$ cat src/rtl/regdump_pkg.sv
// Shared types and constants for the register-file dump controller.
package regdump_pkg;

  typedef enum logic [2:0] {
    S_IDLE  = 3'd0,
    S_SETUP = 3'd1,
    S_SEND  = 3'd2,
    S_CHK   = 3'd3,
    S_DONE  = 3'd4
  } state_e;

  localparam int         DATA_W_DEFAULT = 32;
  localparam int         BYTES_PER_WORD = DATA_W_DEFAULT / 8;
  localparam logic [7:0] CHK_INIT       = 8'h00;

  function automatic int bytes_per_word(input int w);
    return w / 8;
  endfunction

endpackage

$ cat src/rtl/regfile_dump_ctrl_serializer.sv
// word_byte_serializer: loads a word and shifts it out LSB-first over valid/ready.
// one_i loads a single-byte frame (only the low byte is sent, flagged last).
module word_byte_serializer
  import regdump_pkg::*;
#(
  parameter int DATA_W = 32
) (
  input  logic              clk,
  input  logic              reset,
  input  logic              load_i,
  input  logic              one_i,
  input  logic [DATA_W-1:0] word_i,
  input  logic              ready_i,
  output logic [7:0]        byte_o,
  output logic              valid_o,
  output logic              last_o,
  output logic              accept_o
);

  localparam int BPW = bytes_per_word(DATA_W);
  localparam int IW  = (BPW > 1) ? $clog2(BPW) : 1;

  logic [DATA_W-1:0] shift_q;
  logic [IW-1:0]     idx_q;
  logic              valid_q;

  assign byte_o   = shift_q[7:0];
  assign valid_o  = valid_q;
  assign last_o   = (idx_q == IW'(BPW - 1));
  assign accept_o = valid_q & ready_i;

  // A load on the same edge as the final accept keeps valid high (back-to-back frames).
  always_ff @(posedge clk) begin
    if (reset) begin
      shift_q <= '0;
      idx_q   <= '0;
      valid_q <= 1'b0;
    end else if (load_i) begin
      shift_q <= word_i;
      idx_q   <= one_i ? IW'(BPW - 1) : '0;
      valid_q <= 1'b1;
    end else if (accept_o) begin
      if (last_o) begin
        valid_q <= 1'b0;
      end else begin
        shift_q <= shift_q >> 8;
        idx_q   <= idx_q + 1'b1;
      end
    end
  end

endmodule

$ cat src/rtl/regfile_dump_ctrl.sv
// Dumps registers 0..NREGS-1 through the ID-stage debug read port as a byte stream.
// Define REGDUMP_CHECKSUM_EN to append an XOR checksum byte after the last register.
module regfile_dump_ctrl
  import regdump_pkg::*;
#(
  parameter int NREGS  = 32,
  parameter int DATA_W = 32,
  parameter int ADDR_W = 5
) (
  input  logic              clk,
  input  logic              reset,
  input  logic              start,
  input  logic [DATA_W-1:0] rd_data,
  output logic [ADDR_W-1:0] du_areg,
  output logic              du_c1,
  output logic [7:0]        tx_data,
  output logic              tx_valid,
  input  logic              tx_ready,
  output logic              busy,
  output logic              done
);

  state_e            state_q;
  logic [ADDR_W-1:0] du_areg_q;
  logic              du_c1_q, busy_q, done_q;

  logic              ser_ld, ser_one, ser_acc, ser_last;
  logic [DATA_W-1:0] ser_word;
  logic              last_reg;

  assign last_reg = (du_areg_q == ADDR_W'(NREGS - 1));
  assign du_areg  = du_areg_q;
  assign du_c1    = du_c1_q;
  assign busy     = busy_q;
  assign done     = done_q;

`ifdef REGDUMP_CHECKSUM_EN
  logic [7:0] acc_q;

  // The checksum byte is loaded on the final data accept, so fold that byte in here.
  always_comb begin
    ser_ld   = (state_q == S_SETUP);
    ser_one  = 1'b0;
    ser_word = rd_data;
    if (state_q == S_SEND && ser_acc && ser_last && last_reg) begin
      ser_ld        = 1'b1;
      ser_one       = 1'b1;
      ser_word      = '0;
      ser_word[7:0] = acc_q ^ tx_data;
    end
  end

  always_ff @(posedge clk) begin
    if (reset)
      acc_q <= CHK_INIT;
    else if (state_q == S_IDLE && start)
      acc_q <= CHK_INIT;
    else if (ser_acc)
      acc_q <= acc_q ^ tx_data;
  end
`else
  assign ser_ld   = (state_q == S_SETUP);
  assign ser_one  = 1'b0;
  assign ser_word = rd_data;
`endif

  word_byte_serializer #(.DATA_W(DATA_W)) u_ser (
    .clk      (clk),
    .reset    (reset),
    .load_i   (ser_ld),
    .one_i    (ser_one),
    .word_i   (ser_word),
    .ready_i  (tx_ready),
    .byte_o   (tx_data),
    .valid_o  (tx_valid),
    .last_o   (ser_last),
    .accept_o (ser_acc)
  );

  always_ff @(posedge clk) begin
    if (reset) begin
      state_q   <= S_IDLE;
      du_areg_q <= '0;
      du_c1_q   <= 1'b0;
      busy_q    <= 1'b0;
      done_q    <= 1'b0;
    end else begin
      done_q <= 1'b0;
      case (state_q)
        S_IDLE: if (start) begin
          du_areg_q <= '0;
          du_c1_q   <= 1'b1;
          busy_q    <= 1'b1;
          state_q   <= S_SETUP;
        end
        S_SETUP: state_q <= S_SEND;
        S_SEND: if (ser_acc && ser_last) begin
          if (last_reg) begin
`ifdef REGDUMP_CHECKSUM_EN
            state_q <= S_CHK;
`else
            state_q <= S_DONE;
`endif
          end else begin
            du_areg_q <= du_areg_q + 1'b1;
            state_q   <= S_SETUP;
          end
        end
        S_CHK: if (ser_acc) state_q <= S_DONE;
        S_DONE: begin
          done_q    <= 1'b1;
          du_c1_q   <= 1'b0;
          busy_q    <= 1'b0;
          du_areg_q <= '0;
          state_q   <= S_IDLE;
        end
        default: state_q <= S_IDLE;
      endcase
    end
  end

endmodule
$ cat config.mk
export PLATFORM = ihp-sg13g2
export DESIGN_NAME = regfile_dump_ctrl
export DESIGN_NICKNAME = d
export VERILOG_FILES = /design/src/rtl/regdump_pkg.sv /design/src/rtl/regfile_dump_ctrl_serializer.sv /design/src/rtl/regfile_dump_ctrl.sv
export SDC_FILE = /design/constraint.sdc
export NUM_CORES = 1
export LEC_CHECK = 0
export BUFFER_PORTS_ARGS = -buffer_cell sg13g2_buf_2
export CAP_MARGIN = 25
export CORE_MARGIN = 20
export CORE_UTILIZATION = 40
export CTS_CLUSTER_SIZE = 6
export DETAILED_ROUTE_END_ITERATION = 10
export PLACE_DENSITY = 0.61
export SYNTH_ARGS = -nofsm -noshare
export SYNTH_HDL_FRONTEND = slang
export SYNTH_SLANG_ARGS = --single-unit
$ cat constraint.sdc
create_clock -name clk -period 1.2 [get_ports clk]
set_input_delay 0.24 -clock clk [delete_from_list [all_inputs] [get_ports clk]]
set_output_delay 0.24 -clock clk [all_outputs]
set_load 0.03 [all_outputs]
Word-level counts from Yosys, hierarchy flattened
Cells that the tools add are included.
W data, S select, Z words.
{ "totals": {"wordCells": 53, "inputBits": 36, "mem_bits_rw": 0, "regBits": 45, "output_inout_bits": 17, "n_memories": 0, "latch_bits": 0, "mem_bits_ro": 0} }
{ "classes": {"magnitude_cmp": 0, "n_reduce_logical": 13, "bitwise": 2, "n_mux": 18, "shift": 0, "add_sub_neg": 2, "mul": 0, "eq_ne": 11, "div_mod_pow": 0} }
{ "op_table": {"columns": ["cell", "n"], "rows": [
  ["$mux W32", 3],
  ["$mux W5", 3],
  ["$pmux W5 S3", 1],
  ["$mux W3", 4],
  ["$pmux W3 S4", 1],
  ["$ne A2 B2 Y1 const B", 5],
  ["$reduce_and A2 Y1", 4],
  ["$eq A3 B2 Y1 const B", 2],
  ["$reduce_bool A2 Y1", 3],
  ["$add A5 B1 Y5 const B", 1],
  ["$eq A5 B5 Y1 const B", 1],
  ["$mux W1", 5],
  ["$reduce_and A4 Y1", 1],
  ["$eq A3 B1 Y1 const B", 1],
  ["$eq A3 B3 Y1 const B", 1],
  ["$logic_not A3 Y1", 1],
  ["$reduce_and A3 Y1", 1],
  ["$reduce_bool A3 Y1", 1],
  ["$add A2 B1 Y2 const B", 1],
  ["$eq A2 B2 Y1 const B", 1],
  ["$pmux W1 S2", 1],
  ["$reduce_or A2 Y1", 1],
  ["$and A1 B1 Y1", 1],
  ["$logic_and A1 B1 Y1", 1],
  ["$not A1 Y1", 1]
]} }

Longest topological paths before layout
Gate-level depths: netlist (run 1).
{ "logic_depth": {"depth_word": 4, "depth_mapped": 7, "mapped_depth_nobuf": 4} }

Modules after synthesis
A second synthesis (run 1) with hierarchy kept.
{ "unflattened": {"hier_cells": 305, "area_unflattened_um2": 4895.1} }
{ "modules_own_cells": {"columns": ["module", "cells_each", "area_per_inst_um2", "seq_area_each_um2", "n_inst"], "rows": [
  ["word_byte_serializer", 233, 3810.2, 1714.6, 1],
  ["regfile_dump_ctrl", 72, 1084.9, 489.9, 1]
]} }

Worst setup path after synthesis (run 1)
OpenSTA, ideal clock, no wires.
{ "synth_path": {"kind": "register -> register", "from": "reg u_ser.valid_q, in the netlist u_ser.valid_o", "to": "reg u_ser.shift_q[19]", "path_slack_ns": 0.204, "t_arrival_ns": 0.864, "path_buffers": 2, "setup_time_ns": 0.131, "stages_incl_launch_ff": 7, "cell_sequence": "dfrbpq_1 > and2_1 > buf_2 > buf_1 > and3_1 > a221oi_1 > nor3_1"} }
{ "synth_between": {"elab_chain_len": 3} }
{ "synth_rtl": {"columns": ["item", "line_no", "rtl"], "rows": [
  ["start, declared", "regfile_dump_ctrl_serializer.sv:25", "logic valid_q;"],
  ["start signal, assigned", "regfile_dump_ctrl_serializer.sv:37", "valid_q <= 1'b0;"],
  ["start signal, assigned", "regfile_dump_ctrl_serializer.sv:41", "valid_q <= 1'b1;"],
  ["start signal, assigned", "regfile_dump_ctrl_serializer.sv:44", "valid_q <= 1'b0;"],
  ["$and A1 B1 Y1", "regfile_dump_ctrl_serializer.sv:30", "assign accept_o = valid_q & ready_i;"],
  ["$reduce_bool A2 Y1 (no line)", null, null],
  ["$reduce_and A2 Y1 (no line)", null, null],
  ["end signal, assigned", "regfile_dump_ctrl_serializer.sv:39", "shift_q <= word_i;"],
  ["end signal, assigned", "regfile_dump_ctrl_serializer.sv:46", "shift_q <= shift_q >> 8;"],
  ["end, declared", "regfile_dump_ctrl_serializer.sv:23", "logic [DATA_W-1:0] shift_q;"]
]} }
Every way passes these cells.
A chain may end at the register's enable or synchronous reset.

Worst setup path after layout (run 1)
{ "layout_path": {"from": "reg u_ser.valid_q, in the netlist u_ser.valid_o", "to": "reg u_ser.shift_q[2]"} }
Same word-level chain as after synthesis.

==> results of run 1 <==
## layout by cell type, fill, tap and decap left out, types with 9 or more instances in the layout
master,instances
buf_4,11
a221oi_1,24
inv_1,9
buf_2,57
a21oi_1,14
dfrbpq_1,45
nor2_1,36
tiehi,45
buf_1,33
a22oi_1,12
nor3_1,31
and3_1,25
## metrics by stage
step	instance area, sq um	hold slack (ns)	std cells
after detailed placement	5230	0.296	369
after global placement	5230	0.285	369
final	5380	0.189	381
after CTS	5380	0.184	381
after floorplan	4680	0.280	309
after global routing	5380	0.170	381
## final cells by class
cell class | instances | share of cell area (%)
Clock buffer | 9 | 2.43
Clock inverter | 3 | 0.304
Inverter | 6 | 0.607
Multi-Input combinational cell | 180 | 34.5
Sequential cell | 45 | 41.0
Tie cell | 45 | 6.07
Timing Repair Buffer | 93 | 15.0
## power groups by stage
stage	sequential (mW)	clock [mW]	combinational (mW)
after global routing	2.34	0.708	0.696
after floorplan	2.34	0	0.444
after detailed placement	2.36	0	0.629
after global placement	2.36	0	0.622
final	2.33	0.631	0.627
after CTS	2.33	0.663	0.631
## worst min-delay path by stage
stage,from,to,slack (ns),cells past startpoint
after floorplan,u_ser.shift_q[24],u_ser.shift_q[24],0.28,2
after global placement,busy,busy,0.29,2
after detailed placement,busy,busy,0.30,2
after CTS,reset,u_ser.valid_o,0.18,2
after global routing,rd_data[22],u_ser.shift_q[22],0.17,3
final,reset,u_ser.valid_o,0.19,2
## critical path: stages (launching register included)
cell and delay (ns):
dfrbpq_1 0.22, and2_1 0.20, buf_2 0.15, buf_2 0.11, and3_1 0.12, a221oi_1 0.04
nor3_1 0.11
## registers in the layout, indices dropped and copies added (netlist names)
signal,flops
busy,1
done,1
du_areg,5
state_q,3
u_ser.idx_q,2
u_ser.shift_q,32
u_ser.valid_o,1
## routing by layer
layer	track usage, %	wire (microns)	vias up
Metal1	-	-	1191
Metal2	15.3	4880	905
Metal3	8.97	3680	24
Metal4	0	125	0
Metal5	0	0	-
## logic make-up after synthesis
logic type,count (synthesis)
other,1
AO/OA/AOI/OAI,55
AND/OR/NAND/NOR,125
flip-flops,45
buffers and inverters,39
==> results.ini, run 1 <==
[global_routing]
grt_usage_pct = 5.88
grt_max_degree = 9
grt_pass1_vias = 2216
grt_pass1_wl_mm = 13.9
grt_antenna_before_repair = 0
grt_overflow_total = 0

[die]
row_count = 26
start_util_pct = 42.6
boundaryPins = 53
core_area_sq_um = 10200
die_w_microns = 144
die_h_microns = 144
die-area_sq_um = 20900
tap_cells = 0

[sta]
setup_ws_ns = 0.115
max_freq_ghz = 0.921
period_minus_slack_ns = 1.09
drv_fanout = 0
layout_worst_path_cycle_share_pct = 90.5
slew_headroom_pct = 88.7
setup_viol = 0
worstMarginPinSlew_ns = 0.283
slew_violations = 0
rsz0062_at_grt = false
tns_ns = 0
final-hold-violation-count = 0
skew_ns = 0.00845

[hold_path]
hold_path_class = in2reg

[clock_tree]
cts_max_level = 3
hold_buffers = 0
numCtsBuffers = 9
cts_buffer_depth = 2
cts_tree = done
cts_setup_buffers = 0
cts.sinks = 45
clk_pin_slew_ns = 0.05
cts_resized = 0
cts-root-buf = buf_4
clk_latency_ns = 0.24

[cells_and_area]
register_area_sq_um = 2200
syn_to_final_growth_pct = 23.2
drive_gt1_share_pct = 19.7
n_fill_cell = 603
fin_nets = 416
diodes = 0
finish.utilization_pct = 52.5
multi_input_area_sq_um = 1860

[drt]
drt_wl_total_mm = 8.68
drtIter0Drc = 146
drcViolationCount = 0
wire_per_inst_microns = 22.8
ant_nets = 0
vias_per_cell = 5.56
routed-via-count = 2120
drtPass1Iterations = 4

[synth]
ys_ff_latch = 45
synth.largest_area_cell = dfrbpq_1
ys_warn_count = 1
yosysTopAreaCellShare_pct = 50.5
synth_compound_area_share_pct = 14.9
synth-seq-area-share_pct = 50.5
synth.cell_area_sq_um = 4370
synthTopCellsByCount = 45 x dfrbpq_1, 36 x nor2_1, 31 x nor3_1
synthMuxAreaShare_pct = 0
yosys.cell_count.top_type = dfrbpq_1
synthSimpleGateAreaFrac_pct = 27.6
synth_comb_area_leader = simple AND/OR/NAND/NOR gates
syn_inst = 265
yosysUniqueCellTypes = 28
synthFlopType = dfrbpq_1
ys_top_cells_by_area = dfrbpq_1 51%, a221oi_1 8.0%, and3_1 7.3%
syn_area_per_cell_sq_um = 16.5
synthXorXnorAreaFrac_pct = 0

[power_and_ir_drop]
ir_drop_v = 0.00539
p_switching_uw = 781
combPwrFrac_pct = 17.5
switching_share_pct = 21.8
power_density_nw_per_um2 = 667
intPower_mw = 2.80
p_leak_nw = 323
pwr-share-seq_pct = 64.9
clkPwrFrac_pct = 17.6
finalPower_mw = 3.59

[place]
place_congestion = 0.501
hpwl_mm = 6.78
pre_cts_ws_ns = 0.0394
numPortBuffers = 52

[setup_path]
timing.critical_path.from = u_ser.valid_o
cp.required_ns = 1.30
start_kind = flop
cp_max_fo = 8
critPathKind = reg2reg
r2r_cells = 6
end_kind = flop
timing.rr.end = u_ser.shift_q[2]
r2r_setup_slack_ns = 0.11
critPathArrivalTime_ns = 1.18
crit_path_end = u_ser.shift_q[2]
rr_startpoint = u_ser.valid_o

[run]
cap_violations = 0

[status]
status = finished clean

Power figures use the tool's default switching activity.
==> run 2: changes to the inputs <==
Settings changed: BUFFER_PORTS_ARGS -buffer_cell sg13g2_buf_2 to not set, DONT_BUFFER_PORTS set to 1, PLACE_DENSITY 0.61 to 0.55, SETUP_SLACK_MARGIN set to 0.4.
Clock period 1.2 ns to 1.4 ns, I/O delays scaled along.
==> run 2 against run 1 <==
Clock skew is 0.0035 ns lower. Non-clock buffer count is 51 lower. Setup slack better by 0.28 ns. Via count is 5.6% lower. Sequential cell count stayed put. Hold slack worse by 0.087 ns. First-iteration DRC count is 17% higher.
==> results.ini, run 2 (synthesis results as in run 1) <==
[global_routing]
grt_usage_pct = 5.81  ; was 5.88%
grt_antenna_before_repair = 0  ; unchanged
grt_overflow_total = 0  ; unchanged
grt_max_degree = 43  ; was 9
grt_pass1_vias = 2052  ; was 2216
grt_pass1_wl_mm = 13.5  ; was 13.9 mm

[die]
boundaryPins = 53  ; unchanged
die_w_microns = 144  ; unchanged
tap_cells = 0  ; unchanged
die-area_sq_um = 20900  ; unchanged
row_count = 26  ; unchanged
die_h_microns = 144  ; unchanged
core_area_sq_um = 10200  ; unchanged
start_util_pct = 42.6  ; unchanged

[drt]
drtPass1Iterations = 4  ; unchanged
route.metal3.wl_mm = 3.58  ; was 3.68 mm
wl_metal2_mm = 4.75  ; was 4.88 mm
drcViolationCount = 0  ; unchanged
drt_wl_total_mm = 8.58  ; was 8.68 mm
drtIter0Drc = 171  ; was 146
vias_per_cell = 6.07  ; was 5.56
ant_nets = 0  ; unchanged
wire_per_inst_microns = 26.0  ; was 22.8 microns
metal4_length_microns = 246  ; was 125 microns
routed-via-count = 2002  ; was 2120

[hold_path]
min_path_cells = 1  ; was 2
hp-start = reset  ; unchanged
hold_path_class = in2reg  ; unchanged
whs_endpoint = du_areg[0]  ; was u_ser.valid_o

[clock_tree]
numCtsBuffers = 9  ; unchanged
cts_max_level = 3  ; unchanged
clk_pin_slew_ns = 0.05  ; about the same
cts-root-buf = buf_4  ; unchanged
cts_buffer_depth = 2  ; unchanged
cts.sinks = 45  ; unchanged
hold_buffers = 0  ; unchanged
cts_tree = done  ; unchanged
clk_latency_ns = 0.23  ; was 0.24 ns

[cells_and_area]
final_common_cell = tiehi  ; was buf_2
n_fill_cell = 624  ; was 603
layout_common_cells = 45 x tiehi, 40 x dfrbpq_1, 36 x nor2_1  ; was 57 x buf_2, 45 x dfrbpq_1, 45 x tiehi
fin_nets = 365  ; was 416
finalInstanceArea_sq_um = 4980  ; was 5380 sq um
syn_to_final_growth_pct = 14.1  ; was 23.2%
drive_gt1_share_pct = 13.0  ; was 19.7%
largest_register = u_ser.shift_q  ; unchanged
diodes = 0  ; unchanged
finish.utilization_pct = 48.7  ; was 52.5%
largest_register_ffs = 32  ; unchanged
fin_cells = 330  ; was 381

[place]
pre_cts_ws_ns = 0.212  ; was 0.0394 ns
placed_area_sq_um = 4660  ; was 5230 sq um
place_congestion = 0.498  ; was 0.501
hpwl_mm = 6.32  ; was 6.78 mm
numPortBuffers = 0  ; was 52
dp_cells = 306  ; was 369

[sta]
worstMarginPinSlew_ns = 0.275  ; was 0.283 ns
setup_viol = 0  ; unchanged
tns_ns = 0  ; unchanged
drv_fanout = 0  ; unchanged
rsz0062_at_grt = true  ; was false
slew_violations = 0  ; unchanged
layout_worst_path_cycle_share_pct = 71.8  ; was 90.5%
period_minus_slack_ns = 1.00  ; was 1.09 ns
max_freq_ghz = 0.995  ; was 0.921 GHz
hold-worst-slack_ns = 0.102  ; was 0.189 ns
slew_headroom_pct = 89.0  ; was 88.7%
skew_ns = 0.00492  ; was 0.00845 ns
setup_ws_ns = 0.395  ; was 0.115 ns
final-hold-violation-count = 0  ; unchanged

[setup_path]
timing.rr.end = u_ser.shift_q[23]  ; was u_ser.shift_q[2]
critPathArrivalTime_ns = 1.12  ; was 1.18 ns
start_kind = flop  ; unchanged
r2r_setup_slack_ns = 0.40  ; was 0.11 ns
cp_max_fo = 7  ; was 8
rr_startpoint = u_ser.valid_o  ; unchanged
cp.required_ns = 1.51  ; was 1.30 ns
end_kind = flop  ; unchanged
critPathKind = reg2reg  ; unchanged
r2r_cells = 5  ; was 6

[run]
cap_violations = 0  ; unchanged

[status]
status = finished clean  ; unchanged

[power_and_ir_drop]
power_density_nw_per_um2 = 609  ; was 667 nW/um^2
ir_drop_v = 0.00396  ; was 0.00539 V
p_leak_nw = 344  ; was 323 nW
finalPower_mw = 3.03  ; was 3.59 mW

run 2: cell count changes in the layout (fill, tap and decap cells not counted):
cell	previous run	this run
nand2_1	5	4
and2_2	0	1
buf_2	57	16
and2_1	2	1
dfrbpq_1	45	40
dfrbpq_2	0	5
buf_8	1	3
nand2_2	3	4
buf_1	33	21
run 2: critical path, cell delays in order, from the launching register on:
cell,delay (ns)
dfrbpq_2,0.25
and2_2,0.18
nand2_2,0.12
buf_2,0.13
a221oi_1,0.15
nor3_1,0.06
run 2: power by group:
group	internal, mW	total, mW	switching (mW)
Clock	0.243	0.538	0.294
Combinational	0.201	0.445	0.243
Sequential	1.94	2.05	0.109
run 2: per-layer routing:
layer	share of wire (%)	GRT usage, %	vias to the layer above
Metal1	-	-	1092
Metal2	55	15.7	877
Metal3	42	8.42	33
Metal4	2.9	0	0
Metal5	0	0	-
run 2: final cells by class:
| class | instances | area [sq um] | share of cell area (%) |
|---|---|---|---|
| Multi-Input combinational cell | 180 | 1860 | 37.4 |
| Sequential cell | 45 | 2210 | 44.4 |
| Inverter | 6 | 32.7 | 0.656 |
| Clock buffer | 9 | 131 | 2.62 |
| Tie cell | 45 | 327 | 6.56 |
| Timing Repair Buffer | 42 | 397 | 7.98 |
| Clock inverter | 3 | 16.3 | 0.328 |
run 2: how the worst max path moves through the flow:
stage                        startpoint                 to  slack (ns)  cells past startpoint
final                     u_ser.valid_o  u_ser.shift_q[23]        0.40                      5
after global routing      u_ser.valid_o  u_ser.shift_q[22]        0.31                      5
after CTS                 u_ser.valid_o  u_ser.shift_q[21]        0.38                      5
after detailed placement  u_ser.valid_o   u_ser.shift_q[5]        0.21                      5
after global placement    u_ser.valid_o   u_ser.shift_q[1]        0.25                      5
after floorplan           u_ser.valid_o  u_ser.shift_q[19]        0.40                      6
run 2: timing repair:
item,4_1_cts,5_1_grt
cloned,0,0
pin swaps,8,4
setup buffers,11,1
endpoints found under the setup margin,42,37
resized for setup,17,8
==> run 3: changes to the inputs <==
Settings changed: PLACE_DENSITY 0.55 to 0.57.
Clock period 1.4 ns to 0.87 ns, I/O delays scaled along.
==> run 3 against run 2 <==
The run now ends with hold timing, setup timing unresolved. Sequential cell count unchanged. Wire length increased by 7.8%. Sequential power is 59% higher. Highest routed layer unchanged. Clock-buffer cell count increased by 4. Fmax up 6.5%. Critical endpoint is now u_ser.shift_q[1]. Critical path depth is 2 higher. Combinational power rose to 2.7 times the previous value. Global-route usage rose by 0.22 points.
==> results.ini, run 3 (synthesis results as in run 1) <==
[global_routing]
grt_pass1_wl_mm = 14.4  ; was 13.5 mm
grt_pass1_vias = 2199  ; was 2052
metal4_usage_pct = 0  ; unchanged
grt_usage_pct = 6.04  ; was 5.81%
grt_antenna_before_repair = 0  ; unchanged
use_metal3_pct = 9.04  ; was 8.42%
top_usage_layer = Metal2  ; unchanged
grtUsagemetal2_pct = 16.0  ; was 15.7%
grt_overflow_total = 0  ; unchanged
grt_max_degree = 43  ; unchanged

[hold_path]
hp-start = reset  ; unchanged
hold_path_class = in2reg  ; unchanged

[setup_path]
critPathMaxStageDelay_ns = 0.20  ; was 0.25 ns
path_cells = and2_2 -> buf_2 -> buf_8 -> buf_8 -> and3_1 -> a221oi_1 -> nor3_1  ; was and2_2 -> nand2_2 -> buf_2 -> a221oi_1 -> nor3_1
critPathArrivalTime_ns = 1.04  ; was 1.12 ns
start_kind = flop  ; unchanged
end_kind = flop  ; unchanged
crit_top_cell = buf_8
cp_max_fo = 8  ; was 7
cpMaxStageDelayCell = dfrbpq_2  ; unchanged
critPathKind = reg2reg  ; unchanged
cp.required_ns = 0.97  ; was 1.51 ns
rr_startpoint = u_ser.valid_o  ; unchanged
timing.critical_path.from = u_ser.valid_o  ; unchanged

[cells_and_area]
finish.utilization_pct = 59.3  ; was 48.7%
diodes = 0  ; unchanged
largest_register_ffs = 32  ; unchanged
multi_input_area_sq_um = 1960  ; was 1860 sq um
syn_to_final_growth_pct = 39.1  ; was 14.1%
largest_register = u_ser.shift_q  ; unchanged
fin_cells = 387  ; was 330
register_area_sq_um = 2240  ; was 2210 sq um
drive_gt1_share_pct = 29.2  ; was 13.0%
n_fill_cell = 554  ; was 624
fin_nets = 418  ; was 365
layout_common_cells = 45 x tiehi, 42 x buf_1, 30 x nor2_1, 30 x buf_8, 29 x nor3_1  ; was 45 x tiehi, 40 x dfrbpq_1, 36 x nor2_1
final_common_cell = tiehi  ; unchanged

[power_and_ir_drop]
p_leak_nw = 301  ; was 344 nW
ir_drop_v = 0.00831  ; was 0.00396 V
power_density_nw_per_um2 = 885  ; was 609 nW/um^2
finalPower_mw = 5.38  ; was 3.03 mW

[die]
row_count = 26  ; unchanged
die_w_microns = 144  ; unchanged
start_util_pct = 42.6  ; unchanged
tap_cells = 0  ; unchanged
die_h_microns = 144  ; unchanged
core_area_sq_um = 10200  ; unchanged
boundaryPins = 53  ; unchanged
die-area_sq_um = 20900  ; unchanged

[drt]
routed-via-count = 2173  ; was 2002
drcViolationCount = 0  ; unchanged
drtPass1Iterations = 4  ; unchanged
wire_per_inst_microns = 23.9  ; was 26.0 microns
drtIter0Drc = 112  ; was 171
ant_nets = 0  ; unchanged
vias_per_cell = 5.61  ; was 6.07
drt_wl_total_mm = 9.25  ; was 8.58 mm

[sta]
slew_violations = 0  ; unchanged
hold-worst-slack_ns = -0.00423  ; was 0.102 ns
slew_headroom_pct = 92.1  ; was 89.0%
setup_ws_ns = -0.0730  ; was 0.395 ns
layout_worst_path_cycle_share_pct = 108  ; was 71.8%
setup_viol = 40  ; was 0
max_freq_ghz = 1.06  ; was 0.995 GHz
rsz0062_at_grt = true  ; unchanged
worstMarginPinSlew_ns = 0.197  ; was 0.275 ns
drv_fanout = 0  ; unchanged
final-hold-violation-count = 8  ; was 0
period_minus_slack_ns = 0.943  ; was 1.00 ns
skew_ns = 0.00611  ; was 0.00492 ns

[place]
place_congestion = 0.513  ; was 0.498
dp_cells = 340  ; was 306
numPortBuffers = 0  ; unchanged
hpwl_mm = 6.63  ; was 6.32 mm

[clock_tree]
cts.sinks = 45  ; unchanged
numCtsBuffers = 9  ; unchanged
clk_latency_ns = 0.23  ; about the same
cts-root-buf = buf_4  ; unchanged
clk_pin_slew_ns = 0.05  ; about the same
cts_buffer_depth = 2  ; unchanged
cts_tree = done  ; unchanged
cts_max_level = 3  ; unchanged

[run]
cap_violations = 0  ; unchanged

[status]
violations = hold timing, setup timing
status = finished with violations  ; was finished clean

run 3: changes by cell type in the layout (fill, tap and decap cells not counted), moves of 6 or more:
cell / change
a21oi_2: +8
nor2_2: +6
a21oi_1: -8
dfrbpq_1: -16
nor2_1: -6
buf_8: +27
dfrbpq_2: +16
buf_1: +21
run 3: area by class of cell:
class	count	area share, %
clock buffers	13	2.63
repair buffers	95	22.0
multi-input cells	180	32.2
flip-flops and latches	45	36.9
clock inverters	3	0.269
tie cells	45	5.38
inverters	6	0.538
run 3: worst paths after layout:
kind	end	slack, ns	cells past startpoint
max	u_ser.shift_q[1]	-0.07	7
min	u_ser.valid_o	-0.004	1
max reg2reg	u_ser.shift_q[1]	-0.07	7
min reg2reg	du_areg[3]	0.31	2
run 3: metal layers:
layer / up-vias / share of wire, % / wire (microns)
Metal3: 26 / 41 / 3840
Metal2: 946 / 56 / 5200
Metal4: 0 / 2.3 / 211
Metal5: - / 0 / 0
Metal1: 1201 / - / -
run 3: timing repair:
| action | in CTS | in global routing |
|---|---|---|
| endpoints found under the setup margin | 62 | 62 |
| pin swaps | 19 | 29 |
| setup buffers | 17 | 14 |
| gates resized for setup | 81 | 34 |
| endpoints found under the hold margin | 1 | 0 |
run 3: through the flow:
step / hold slack, ns / setup WS, ns / cell area [sq um] / TNS, ns
finish: -0.00423 / -0.0730 / 6070 / -1.45
global route: -0.00161 / -0.143 / 6070 / -3.92
CTS: -0.00364 / -0.0474 / 5740 / -0.708
detailed placement: 0.250 / -0.132 / 5030 / -1.56
global placement: 0.249 / -0.117 / 5030 / -0.974
floorplan: 0.287 / -0.0422 / 4830 / -0.920
run 3: report_power, final:
group          switching (mW)  internal, mW
registers               0.120          3.14
logic                   0.538         0.643
clock network           0.492         0.443
total                    1.15          4.23
run 3: critical path: cells and delay by family (launching register included):
| family | cells | cell delay [ns] |
|---|---|---|
| AOI/OAI and AO/OA | 1 | 0.04 |
| buffers and inverters | 3 | 0.23 |
| DFF | 1 | 0.20 |
| and+or+nand+nor | 3 | 0.34 |
